===== src/rtl/sifh_hist_peak.sv =====
// Single-photon histogram: clears a 2^(PIX_W+NB)-entry external RAM, accumulates
// timestamps by read-modify-write, then reports the peak bin of every pixel.
// Latency: accepted ts -> RAM commit 3 cycles; last ren -> last peak_valid 2 cycles.
// Backpressure: ts_ready is high only in ACCUM, so no other state accepts a timestamp.
//
// Ports:
//   clk, res          clock, asynchronous active-high reset
//   start, frame_end  frame control pulses (start ignored while busy,
//                     frame_end ignored outside ACCUM)
//   ts_valid/ts_ready timestamp handshake; ts_data, ts_pixel select {pixel, bin}
//   waddr/wen/wdata   RAM write port A
//   raddr/ren/rdata   RAM read port B; rdata is valid one cycle after ren
//   peak_*            per-pixel result, peak_valid pulses once per pixel
//   busy              high in every state except IDLE
module sifh_hist_peak #(
   parameter int NP          = 10,
   parameter int NB          = 4,
   parameter int PIX_W       = 1,
   parameter int CW          = 8,
   parameter int CLR_ON_READ = 1
) (
   input  logic                  clk,
   input  logic                  res,
   input  logic                  start,
   input  logic                  frame_end,
   input  logic                  ts_valid,
   output logic                  ts_ready,
   input  logic [NP-1:0]         ts_data,
   input  logic [PIX_W-1:0]      ts_pixel,
   output logic [PIX_W+NB-1:0]   waddr,
   output logic [PIX_W+NB-1:0]   raddr,
   output logic                  wen,
   output logic                  ren,
   output logic [CW-1:0]         wdata,
   input  logic [CW-1:0]         rdata,
   output logic                  peak_valid,
   output logic [PIX_W-1:0]      peak_pixel,
   output logic [NB-1:0]         peak_bin,
   output logic [CW-1:0]         peak_count,
   output logic                  busy
);

   localparam int AW = PIX_W + NB;
   localparam logic [AW-1:0] AMAX = '1;
   localparam logic [NB-1:0] BMAX = '1;
   localparam logic [CW-1:0] CMAX = '1;
   localparam bit            COR  = (CLR_ON_READ != 0);

   typedef enum logic [2:0] {
      S_IDLE,
      S_CLEAR,
      S_ACCUM,
      S_DRAIN,
      S_SEARCH,
      S_DONE
   } state_t;

   state_t state, state_nxt;

   logic          ram_clean;

   // accumulate pipeline: stage 1 = read issued, stage 2 = rdata present
   logic          acc1_vld, acc2_vld;
   // search pipeline, same two stages
   logic          srd1_vld, srd2_vld;
   logic [AW-1:0] s2_addr;

   // write issued one cycle before the one currently on the port
   logic          wh_vld;
   logic [AW-1:0] wh_addr;
   logic [CW-1:0] wh_dat;

   // search sweep
   logic [AW-1:0] scnt;
   logic          issue_done;
   logic [CW-1:0] run_cnt;
   logic [NB-1:0] run_bin;

   logic          accept;
   logic [AW-1:0] acc_addr;
   logic [CW-1:0] cur;
   logic [CW-1:0] inc;
   logic [NB-1:0] s_bin;
   logic [CW-1:0] cand_cnt;
   logic [NB-1:0] cand_bin;

   assign ts_ready = (state == S_ACCUM);
   assign busy     = (state != S_IDLE);
   assign accept   = (state == S_ACCUM) && ts_valid;
   assign acc_addr = {ts_pixel, ts_data[NP-1 -: NB]};

   // Timestamp bits below the bin field do not affect the histogram.
   generate
      if (NB < NP) begin : g_unused_ts
         logic unused_ts_lsb;
         assign unused_ts_lsb = ^ts_data[NP-NB-1:0];
      end
   endgenerate

   // The RAM read for a stage-2 entry happened before the two most recent
   // writes had committed, so either of them may hold fresher data than
   // rdata. The write on the port right now is the newest and wins.
   always_comb begin
      cur = rdata;
      if (wh_vld && (wh_addr == s2_addr)) cur = wh_dat;
      if (wen && (waddr == s2_addr))      cur = wdata;
      inc = (cur == CMAX) ? CMAX : cur + CW'(1);
   end

   // Running max per pixel. Bin 0 restarts the max; later bins replace it
   // only when strictly greater, so ties keep the lowest bin.
   always_comb begin
      s_bin    = s2_addr[NB-1:0];
      cand_cnt = run_cnt;
      cand_bin = run_bin;
      if ((s_bin == '0) || (rdata > run_cnt)) begin
         cand_cnt = rdata;
         cand_bin = s_bin;
      end
   end

   always_comb begin
      state_nxt = state;
      case (state)
         S_IDLE:   if (start) state_nxt = (COR && ram_clean) ? S_ACCUM : S_CLEAR;
         S_CLEAR:  if (waddr == AMAX) state_nxt = S_ACCUM;
         S_ACCUM:  if (frame_end) state_nxt = S_DRAIN;
         // Once both read stages are empty only the final write remains; it
         // commits on the exit edge, well before the first search read.
         S_DRAIN:  if (!acc1_vld && !acc2_vld) state_nxt = S_SEARCH;
         S_SEARCH: if (srd2_vld && (s2_addr == AMAX)) state_nxt = S_DONE;
         S_DONE:   state_nxt = S_IDLE;
         default:  state_nxt = S_IDLE;
      endcase
   end

   always_ff @(posedge clk or posedge res) begin
      if (res) begin
         state      <= S_IDLE;
         ram_clean  <= 1'b0;
         acc1_vld   <= 1'b0;
         acc2_vld   <= 1'b0;
         srd1_vld   <= 1'b0;
         srd2_vld   <= 1'b0;
         s2_addr    <= '0;
         wh_vld     <= 1'b0;
         wh_addr    <= '0;
         wh_dat     <= '0;
         scnt       <= '0;
         issue_done <= 1'b0;
         run_cnt    <= '0;
         run_bin    <= '0;
         ren        <= 1'b0;
         raddr      <= '0;
         wen        <= 1'b0;
         waddr      <= '0;
         wdata      <= '0;
         peak_valid <= 1'b0;
         peak_pixel <= '0;
         peak_bin   <= '0;
         peak_count <= '0;
      end else begin
         state <= state_nxt;

         if (state == S_DONE)
            ram_clean <= COR;
         else if ((state_nxt == S_ACCUM) && (state != S_ACCUM))
            ram_clean <= 1'b0;

         // read port
         acc1_vld <= accept;
         srd1_vld <= 1'b0;
         ren      <= 1'b0;
         if (accept) begin
            ren   <= 1'b1;
            raddr <= acc_addr;
         end else if ((state == S_SEARCH) && !issue_done) begin
            ren      <= 1'b1;
            raddr    <= scnt;
            srd1_vld <= 1'b1;
            scnt     <= scnt + AW'(1);
            if (scnt == AMAX) issue_done <= 1'b1;
         end
         if (state == S_DRAIN) begin
            scnt       <= '0;
            issue_done <= 1'b0;
         end

         acc2_vld <= acc1_vld;
         srd2_vld <= srd1_vld;
         if (acc1_vld || srd1_vld) s2_addr <= raddr;

         // write port
         wh_vld  <= wen;
         wh_addr <= waddr;
         wh_dat  <= wdata;
         if ((state == S_IDLE) && (state_nxt == S_CLEAR)) begin
            // first clear write goes out with the start edge so CLEAR spans
            // exactly one cycle per address
            wen   <= 1'b1;
            waddr <= '0;
            wdata <= '0;
         end else if (state == S_CLEAR) begin
            wdata <= '0;
            if (waddr == AMAX) wen <= 1'b0;
            else               waddr <= waddr + AW'(1);
         end else if (acc2_vld) begin
            wen   <= 1'b1;
            waddr <= s2_addr;
            wdata <= inc;
         end else if (srd1_vld && COR) begin
            wen   <= 1'b1;
            waddr <= raddr;
            wdata <= '0;
         end else begin
            wen <= 1'b0;
         end

         // peak reporting
         peak_valid <= 1'b0;
         if (srd2_vld) begin
            run_cnt <= cand_cnt;
            run_bin <= cand_bin;
            if (s_bin == BMAX) begin
               peak_valid <= 1'b1;
               peak_pixel <= s2_addr[AW-1:NB];
               peak_bin   <= cand_bin;
               peak_count <= cand_cnt;
            end
         end
      end
   end

endmodule


===== config.mk =====
export PLATFORM = asap7
export DESIGN_NAME = sifh_hist_peak
export DESIGN_NICKNAME = d
export VERILOG_FILES = /design/src/rtl/sifh_hist_peak.sv
export SDC_FILE = /design/constraint.sdc
export NUM_CORES = 1
export LEC_CHECK = 0
export BUFFER_PORTS_ARGS = -buffer_cell BUFx2_ASAP7_75t_R
export CORE_ASPECT_RATIO = 1.25
export CORE_MARGIN = 1
export CORE_UTILIZATION = 53
export CORNER = BC
export CTS_CLUSTER_DIAMETER = 10
export DETAILED_ROUTE_END_ITERATION = 10
export PLACE_DENSITY = 0.78
export SLEW_MARGIN = 20
export SYNTH_ARGS = -nofsm -noshare
export SYNTH_HDL_FRONTEND = slang
export SYNTH_SLANG_ARGS = --single-unit
export TNS_END_PERCENT = 1

===== constraint.sdc =====
# times in ps, capacitances in fF
create_clock -name clk -period 220 [get_ports clk]
set_input_delay 22 -clock clk [delete_from_list [all_inputs] [get_ports clk]]
set_output_delay 22 -clock clk [all_outputs]
set_load 10 [all_outputs]

# Word level (Yosys, flattened, before mapping)
# Index checks and enable logic that the tools add are counted.
[totals] ff_bits=79 latch_bits=0 ram_bits=0 romBits=0 inputBits=24 out_inout_bits=36 wordCells=112 n_memories=0
[classes] add_sub_neg=3 multipliers=0 div_mod_pow=0 order_cmp=1 n_eq_ne=18 shifts=0 mux=42 bitwise=0 n_reduce_logical=25
[ops] operator="8-bit 2-to-1 mux" n=8
[ops] operator="5-bit 2-to-1 mux" n=10
[ops] operator="1-bit 2-to-1 mux" n=16
[ops] operator="5-bit == test (second input constant)" n=3
[ops] operator="3-bit 2-to-1 mux" n=5
[ops] operator="3-bit one-hot mux with 5 select lines" n=1
[ops] operator="5-bit by 1-bit adder with 5-bit output (second input constant)" n=2
[ops] operator="5-bit == test" n=2
[ops] operator="3-bit by 2-bit == test with 1-bit output (second input constant)" n=3
[ops] operator="8-bit by 1-bit adder with 8-bit output (second input constant)" n=1
[ops] operator="8-bit == test (second input constant)" n=1
[ops] operator="8-bit > comparator" n=1
[ops] operator="1-bit logical AND" n=8
[ops] operator="2-bit nonzero test" n=4
[ops] operator="3-bit by 1-bit == test with 1-bit output (second input constant)" n=2
[ops] operator="3-bit == test (second input constant)" n=2
[ops] operator="3-bit inequality test (second input constant)" n=2
[ops] operator="2-bit AND reduction" n=3
[ops] operator="4-bit == test (second input constant)" n=1
[ops] operator="4-bit logical NOT" n=1
[ops] operator="4-bit 2-to-1 mux" n=1
[ops] operator="4-bit nonzero test" n=1
[ops] operator="1-bit logical NOT" n=3
[ops] operator="3-bit logical NOT" n=1
[ops] operator="6 further kinds" n=7

# Depth between registers and ports, before layout
# Gate-level depths: netlist (run 1).
[logic_depth] word_depth=9 depth_mapped=9 ltp_nobuf=8

# Worst setup path before layout (run 1)
# No wires, ideal clock.
[synth_path] path_kind="reg-to-reg" startpoint="register s2_addr[0]" endpoint="register wdata[7]" setup_time_ps=15.0 arrival_ps=229.0 required_ps=205.0 slack_ps=-24.0 stages_incl_launch_ff=10 path_buffers=2 period_less_slack_ps=244.0 path_cell_list="DFFASRHQNx1 -> BUFx3 -> XOR2x2 -> OR2x2 -> BUFx4f -> OA21x2 -> OA31x2 -> AND4x2 -> AND4x1 -> AO221x1"
[synth_via] elab_chain_len=9 elab_cells_between_ends=19 cone_classes="add/sub: 1; eq/ne: 5; mux: 8; reduce/logical: 5"
[synth_lines] item="start, declared" line_no="66" source="logic [AW-1:0] s2_addr;"
[synth_lines] item="start signal, assigned" line_no="191" source="if (acc1_vld || srd1_vld) s2_addr <= raddr;"
[synth_lines] item="5-bit == test" line_no="105" source="if (wh_vld && (wh_addr == s2_addr)) cur = wh_dat;"
[synth_lines] item="1-bit logical AND" line_no="105"
[synth_lines] item="8-bit 2-to-1 mux" line_no="105"
[synth_lines] item="8-bit 2-to-1 mux" line_no="106" source="if (wen && (waddr == s2_addr)) cur = wdata;"
[synth_lines] item="8-bit by 1-bit adder with 8-bit output / 8-bit == test (equally long branches)" line_no="107" source="inc = (cur == CMAX) ? CMAX : cur + CW'(1);"
[synth_lines] item="8-bit 2-to-1 mux" line_no="107"
[synth_lines] item="8-bit 2-to-1 mux" line_no="207" source="end else if (acc2_vld) begin"
[synth_lines] item="8-bit 2-to-1 mux" line_no="203" source="end else if (state == S_CLEAR) begin"
[synth_lines] item="8-bit 2-to-1 mux" line_no="197" source="if ((state == S_IDLE) && (state_nxt == S_CLEAR)) begin"
[synth_lines] item="end signal, assigned" line_no="210" source="wdata <= inc;"
[synth_lines] item="end, declared" line_no="34" source="output logic [CW-1:0] wdata,"
# Parallel ways exist; a longest one is shown, timed or not.
# A chain may end at the register's enable or synchronous reset.

# Worst setup path after layout (run 1)
[layout_path] startpoint="register s2_addr[4]" endpoint="register wdata[4]"
# The elaborated chain is that of the path after synthesis.

==> flow_summary.yaml, run 1 <==
outcome:
  status: "finished with violations"
  violations: "setup timing"
sta:
  rsz0062_at_grt: "true"
  max_slew_margin_pct: 78.5
  holdWs_ps: 4.89
  worstMarginPinSlew_ps: 68.7
  fin_ws_ps: -37.1
  hold_viol: 0
  fin_crit_ps: 257
  setup_viol: 9
  maxSlewViolCount: 0
  fmax_mhz: 3890
  skew_ps: 3.37
  period_share_pct: 117
worst_hold_path:
  hold_class: "in -> reg"
placement:
  place.gp.congestion: 0.586
  port_buffers: 53
  placed_cell_area_sq_um: 77.6
  dp_hpwl_um: 1020
detailed_routing:
  routed_wl_um: 1330
  wl_per_cell_um: 1.84
  drc: 0
  vias: 4853
  drtAntennaViolNets: 0
  wl_m2_um: 419
  avgViaCountPerCell: 6.71
  dr.pass1.iters: 4
  dr.first_iter.drc_count: 187
  wl_m4_um: 108
  m3WireLength_um: 749
setup_path:
  r2r_slack_ps: -37
  rr_worst_depth: 7
  endpoint_kind: "flop"
  worstPathMaxFanout: 6
  critPathKind: "reg -> reg"
  required_ps: 255
  crit_path_start_kind: "flop"
  regToRegEndpoint: "wdata[4]$_DFFE_PP0P_"
  setup.worst_path.end: "wdata[4]$_DFFE_PP0P_"
  cp.arrival_ps: 292
  startpoint: "s2_addr[4]$_DFFE_PP0P_"
  r2r_start: "s2_addr[4]$_DFFE_PP0P_"
finish:
  layout.nets: 652
  multi_input_area_sq_um: 31.3
  n_antenna_cell: 0
  layout_common_cells: "79 x DFFASRHQNx1, 79 x TIEHIx1, 70 x INVx1, 67 x BUFx2, 41 x OR3x1"
  area_delta_synth_final_pct: 22.5
  nFillCells: 636
  seqCellArea_sq_um: 29.9
  layout-drive-gt1-share_pct: 35.2
  stdcell_area_sq_um: 80.9
  final_util_pct: 67.0
floorplan:
  die_h_um: 14.5
  die_w_um: 12.0
  fp.dieArea_sq_um: 174
  core_sq_um: 121
  row_count: 45
  ios: 60
  initial_utilization_pct: 54.7
global_route:
  first_global_vias: 4598
  grt_max_degree: 37
  grt_pass1_wl_um: 2140
  track_usage_pct: 9.53
  grt_overflow: 0
power:
  total_leakage_power_nw: 40.3
  switchingPower_mw: 1.39
  internal-power_mw: 1.71
  power_density_mw_per_mm2: 38300
  p_comb_share_pct: 59.8
  netSwitchingFraction_pct: 44.9
  seqPwrFrac_pct: 28.5
  clockPowerShare_pct: 11.8
  peakVddDrop_v: 0.0110
synthesis:
  synthArstFlopShare_pct: 100
  netlist_instances: 454
  ys_seq_area_share_pct: 45.3
  syn_area_sq_um: 66.1
  ys_types: 40
  ys_ff_latch: 79
  ys_warn_count: 1
  synth_ff_type: "DFFASRHQNx1"
  syn_avg_cell_area_sq_um: 0.146
cts:
  cts.sinks: 79
  clk_latency_ps: 48
  clk_pin_slew_ps: 20
  cts.path.max_buffers: 2
  cts_buffers: 9
  cts_root_buf: "BUFx4"
  cts_max_level: 3
  cts_tree: "done"
run:
  drv_cap: 0
-- metal layers --
metal / global-route usage [%] / up-vias / part of all wire, %
M1: - / 1830 / -
M2: 18.2 / 2712 / 32
M3: 22.1 / 260 / 56
M4: 2.03 / 51 / 8.1
M5: 3.68 / 0 / 3.9
M6: 0 / 0 / 0
M7: 0 / - / 0
-- worst min path at each step --
| stage | startpoint | end | slack [ps] | depth (start not counted) |
|---|---|---|---|---|
| after global routing | start | state[1]$_DFF_PP0_ | 2 | 3 |
| after global placement | res | ren$_DFF_PP0_ | 37 | 2 |
| after CTS | ts_valid | acc1_vld$_DFF_PP0_ | 1 | 3 |
| final | start | state[1]$_DFF_PP0_ | 5 | 3 |
| after detailed placement | res | ren$_DFF_PP0_ | 37 | 2 |
| after floorplan | ts_data[6] | raddr[0]$_DFFE_PP0P_ | 27 | 1 |
-- cell type report --
class	count	share of cell area [%]
multi-input combinational	282	38.7
sequential	79	37.0
timing repair buffer	105	10.4
tie	79	4.27
inverter	72	3.93
tap	90	3.24
clock buffer	10	1.42
clock inverter	6	0.991
-- metrics by stage --
step / std cells / TNS [ps] / setup WS [ps] / total power [mW]
floorplan: 532 / -141 / -21.4 / 2.41
global placement: 692 / -209 / -28.3 / 2.69
detailed placement: 692 / -233 / -30.9 / 2.71
CTS: 722 / -251 / -34.0 / 3.10
global route: 723 / -307 / -40.3 / 3.19
finish: 723 / -273 / -37.1 / 3.10
-- worst max-delay path, cell delays in order, from the launching register on --
cell and delay [ps]:
DFFASRHQNx1 59, XOR2x2 28, OR4x2 39, OR3x1 25, AO31x2 17, OR4x1 35, XNOR2x2 24, AO221x1 17
-- power groups by stage --
| stage | sequential (mW) | clock (mW) | combinational (mW) |
|---|---|---|---|
| after CTS | 0.884 | 0.368 | 1.84 |
| after floorplan | 0.864 | 0 | 1.54 |
| final | 0.883 | 0.365 | 1.85 |
| after global routing | 0.894 | 0.385 | 1.91 |
| after detailed placement | 0.904 | 0 | 1.80 |
| after global placement | 0.900 | 0 | 1.79 |
-- timing repair --
item	in CTS	in global routing
hold buffers	13	1
pin swaps	7	5
setup endpoints to repair	16	18
gates resized for setup	3	2
setup buffers	1	0
endpoints found under the hold margin	25	1
-- sequential cells by signal, summed over array words and instances (netlist names), 3 cells and up --
name        count
scnt            5
wdata           8
state           3
wh_addr         5
wh_dat          8
waddr           5
peak_count      8
s2_addr         5
raddr           5
run_cnt         8
run_bin         4
peak_bin        4
-- logic make-up after synthesis --
| logic type | count (synthesis) | synth area share (%) |
|---|---|---|
| other cells | 1 | 0.0662 |
| buf+inv | 92 | 7.52 |
| fa+ha+maj | 1 | 0.199 |
| xor+xnor | 22 | 5.36 |
| simple gates | 139 | 19.1 |
| flops | 79 | 45.3 |
| compound gates | 120 | 22.5 |
-- synthesized netlist by cell type (2+ instances only) --
cell type | count | share of area, %
OA211x2 | 7 | 1.2
BUFx3 | 3 | 0.40
AND4x1 | 4 | 0.62
AND2x2 | 15 | 2.0
NOR2x1 | 12 | 1.6
OAI21x1 | 6 | 1.1
AO221x1 | 8 | 1.8
AND3x1 | 32 | 4.2
BUFx6f | 3 | 0.66
OR2x2 | 5 | 0.66
OA31x2 | 9 | 3.0
AND5x1 | 2 | 0.35
AO32x1 | 6 | 1.1
AND4x2 | 3 | 0.53
DFFASRHQNx1 | 79 | 45
AO31x2 | 5 | 1.8
OR3x1 | 41 | 5.4
AO22x1 | 6 | 1.2
BUFx4f | 2 | 0.35
AO21x1 | 28 | 3.7
NAND2x1 | 17 | 2.3
BUFx2 | 12 | 1.3
OR4x1 | 5 | 0.77
INVx1 | 71 | 4.7
OA21x2 | 25 | 3.9
OA22x2 | 2 | 0.44
AOI21x1 | 14 | 2.5
XNOR2x2 | 12 | 2.9
XOR2x2 | 9 | 2.2
(Power assumes the default switching activity.)
==> run 2: changes to the inputs <==
--- a/config.mk
+++ b/config.mk
@@ -5,15 +5,15 @@
 export SDC_FILE = /design/constraint.sdc
 export NUM_CORES = 1
 export LEC_CHECK = 0
-export BUFFER_PORTS_ARGS = -buffer_cell BUFx2_ASAP7_75t_R
+export BUFFER_PORTS_ARGS = -buffer_cell BUFx3_ASAP7_75t_R
 export CORE_ASPECT_RATIO = 1.25
 export CORE_MARGIN = 1
 export CORE_UTILIZATION = 53
 export CORNER = BC
+export CTS_BUF_LIST = BUFx8_ASAP7_75t_R BUFx16f_ASAP7_75t_R
 export CTS_CLUSTER_DIAMETER = 10
 export DETAILED_ROUTE_END_ITERATION = 10
 export PLACE_DENSITY = 0.78
-export SLEW_MARGIN = 20
 export SYNTH_ARGS = -nofsm -noshare
 export SYNTH_HDL_FRONTEND = slang
 export SYNTH_SLANG_ARGS = --single-unit
==> flow_summary.yaml, run 2 (synthesized netlist as in run 1, its figures left out) <==
detailed_routing:
  drc: 0
  wl_m4_um: 98
  avgViaCountPerCell: 6.56
  drtAntennaViolNets: 0
  m3WireLength_um: 742
  wl_m2_um: 433
  vias: 4707
  dr.first_iter.drc_count: 187
  wl_per_cell_um: 1.85
  dr.pass1.iters: 4
  routed_wl_um: 1320
cts:
  cts_buffers: 9
  clk_latency_ps: 41
  cts.path.max_buffers: 2
  clk_pin_slew_ps: 12
  cts_tree: "done"
  cts.sinks: 79
  cts_max_level: 3
  cts_root_buf: "BUFx8"
power:
  peakVddDrop_v: 0.0105
  total_leakage_power_nw: 42.0
  power_density_mw_per_mm2: 39200
  total_power_mw: 3.20
setup_path:
  path_buf_inv: 1
  required_ps: 247
  crit_family: "simple AND/OR/NAND/NOR gates"
  crit_chain: "XOR2x2, OR4x2, BUFx3, OA21x2, OA31x2, AND4x2, AND4x1, AO221x1"
  cp.arrival_ps: 281
  critPathKind: "reg -> reg"
  rr_worst_depth: 8
  worst_path_largest_cell_delay_ps: 57
  r2r_start: "s2_addr[1]$_DFFE_PP0P_"
  critPathSlowestCell: "DFFASRHQNx1"
  endpoint_kind: "flop"
  r2r_slack_ps: -34
  worstPathMaxFanout: 7
  regToRegEndpoint: "wdata[7]$_DFFE_PP0P_"
  crit_path_start_kind: "flop"
placement:
  dp_hpwl_um: 1030
  dp_cells: 694
  port_buffers: 53
  place.gp.congestion: 0.577
  post-place-ws_ps: -31.1
  placed_cell_area_sq_um: 78.6
sta:
  holdWs_ps: 0.242
  fin_ws_ps: -34.3
  rsz0062_at_grt: "true"
  worstMarginPinSlew_ps: 96.0
  maxSlewViolCount: 0
  skew_ps: 2.57
  max_slew_margin_pct: 70.0
  hold_viol: 0
  setup_viol: 9
  fmax_mhz: 3930
  fin_setup_tns_ps: -251
  period_share_pct: 116
  fin_crit_ps: 254
floorplan:
  initial_utilization_pct: 54.7
  die_h_um: 14.5
  fp.dieArea_sq_um: 174
  ios: 60
  row_count: 45
  die_w_um: 12.0
  core_sq_um: 121
global_route:
  first_global_vias: 4604
  grt_pass1_wl_um: 2190
  track_usage_pct: 9.71
  grt_max_degree: 32
  grt_overflow: 0
finish:
  layout_common_cells: "89 x BUFx3, 79 x DFFASRHQNx1, 79 x TIEHIx1, 71 x INVx1, 41 x OR3x1"
  fin_cells: 717
  n_antenna_cell: 0
  area_delta_synth_final_pct: 23.3
  layout_commonest_cell: "BUFx3"
  layout-drive-gt1-share_pct: 34.3
  layout.nets: 647
  final_util_pct: 67.5
  stdcell_area_sq_um: 81.5
outcome:
  status: "finished with violations"
  violations: "setup timing"
run:
  drv_cap: 0
worst_hold_path:
  hold_class: "in -> async"
## run 2: timing repair
| item | 4_1_cts | 5_1_grt |
|---|---|---|
| cloned | 1 | 0 |
| hold buffers | 6 | 0 |
| endpoints found under the hold margin | 6 | 0 |
| endpoints found under the setup margin | 15 | 17 |
| gates resized for setup | 1 | 3 |
| setup buffers | 1 | 0 |
| pin swaps | 9 | 3 |
## run 2: report_power, final
part | switching, mW | internal, mW | total (mW)
combinational | 1.01 | 0.878 | 1.89
clock | 0.191 | 0.233 | 0.423
sequential | 0.165 | 0.719 | 0.884
total | 1.37 | 1.83 | 3.20
## run 2: per-layer routing
layer	GRT usage [%]	share of wire [%]
M4	1.96	7.4
M6	0	0
M3	21.8	56
M2	19.7	33
M7	0	0
M5	3.49	3.8
## run 2: worst max-delay path by stage
stage | startpoint | endpoint | slack, ps | cells past startpoint
3_5_place_dp | s2_addr[1]$_DFFE_PP0P_ | wdata[1]$_DFFE_PP0P_ | -31 | 9
3_3_place_gp | s2_addr[2]$_DFFE_PP0P_ | wdata[2]$_DFFE_PP0P_ | -27 | 7
6_report | s2_addr[1]$_DFFE_PP0P_ | wdata[7]$_DFFE_PP0P_ | -34 | 8
5_1_grt | s2_addr[1]$_DFFE_PP0P_ | wdata[4]$_DFFE_PP0P_ | -39 | 7
4_1_cts | s2_addr[4]$_DFFE_PP0P_ | wdata[4]$_DFFE_PP0P_ | -33 | 7
2_1_floorplan | s2_addr[1]$_DFFE_PP0P_ | wdata[7]$_DFFE_PP0P_ | -21 | 8
## run 2: area by class of cell
type	count	area, sq um
repair buffers	100	8.95
fillers	648	39.2
flip-flops and latches	79	29.9
well taps	90	2.62
tie cells	79	3.46
clock inverters	4	0.262
clock buffers	11	1.92
multi-input cells	282	31.1
inverters	72	3.18
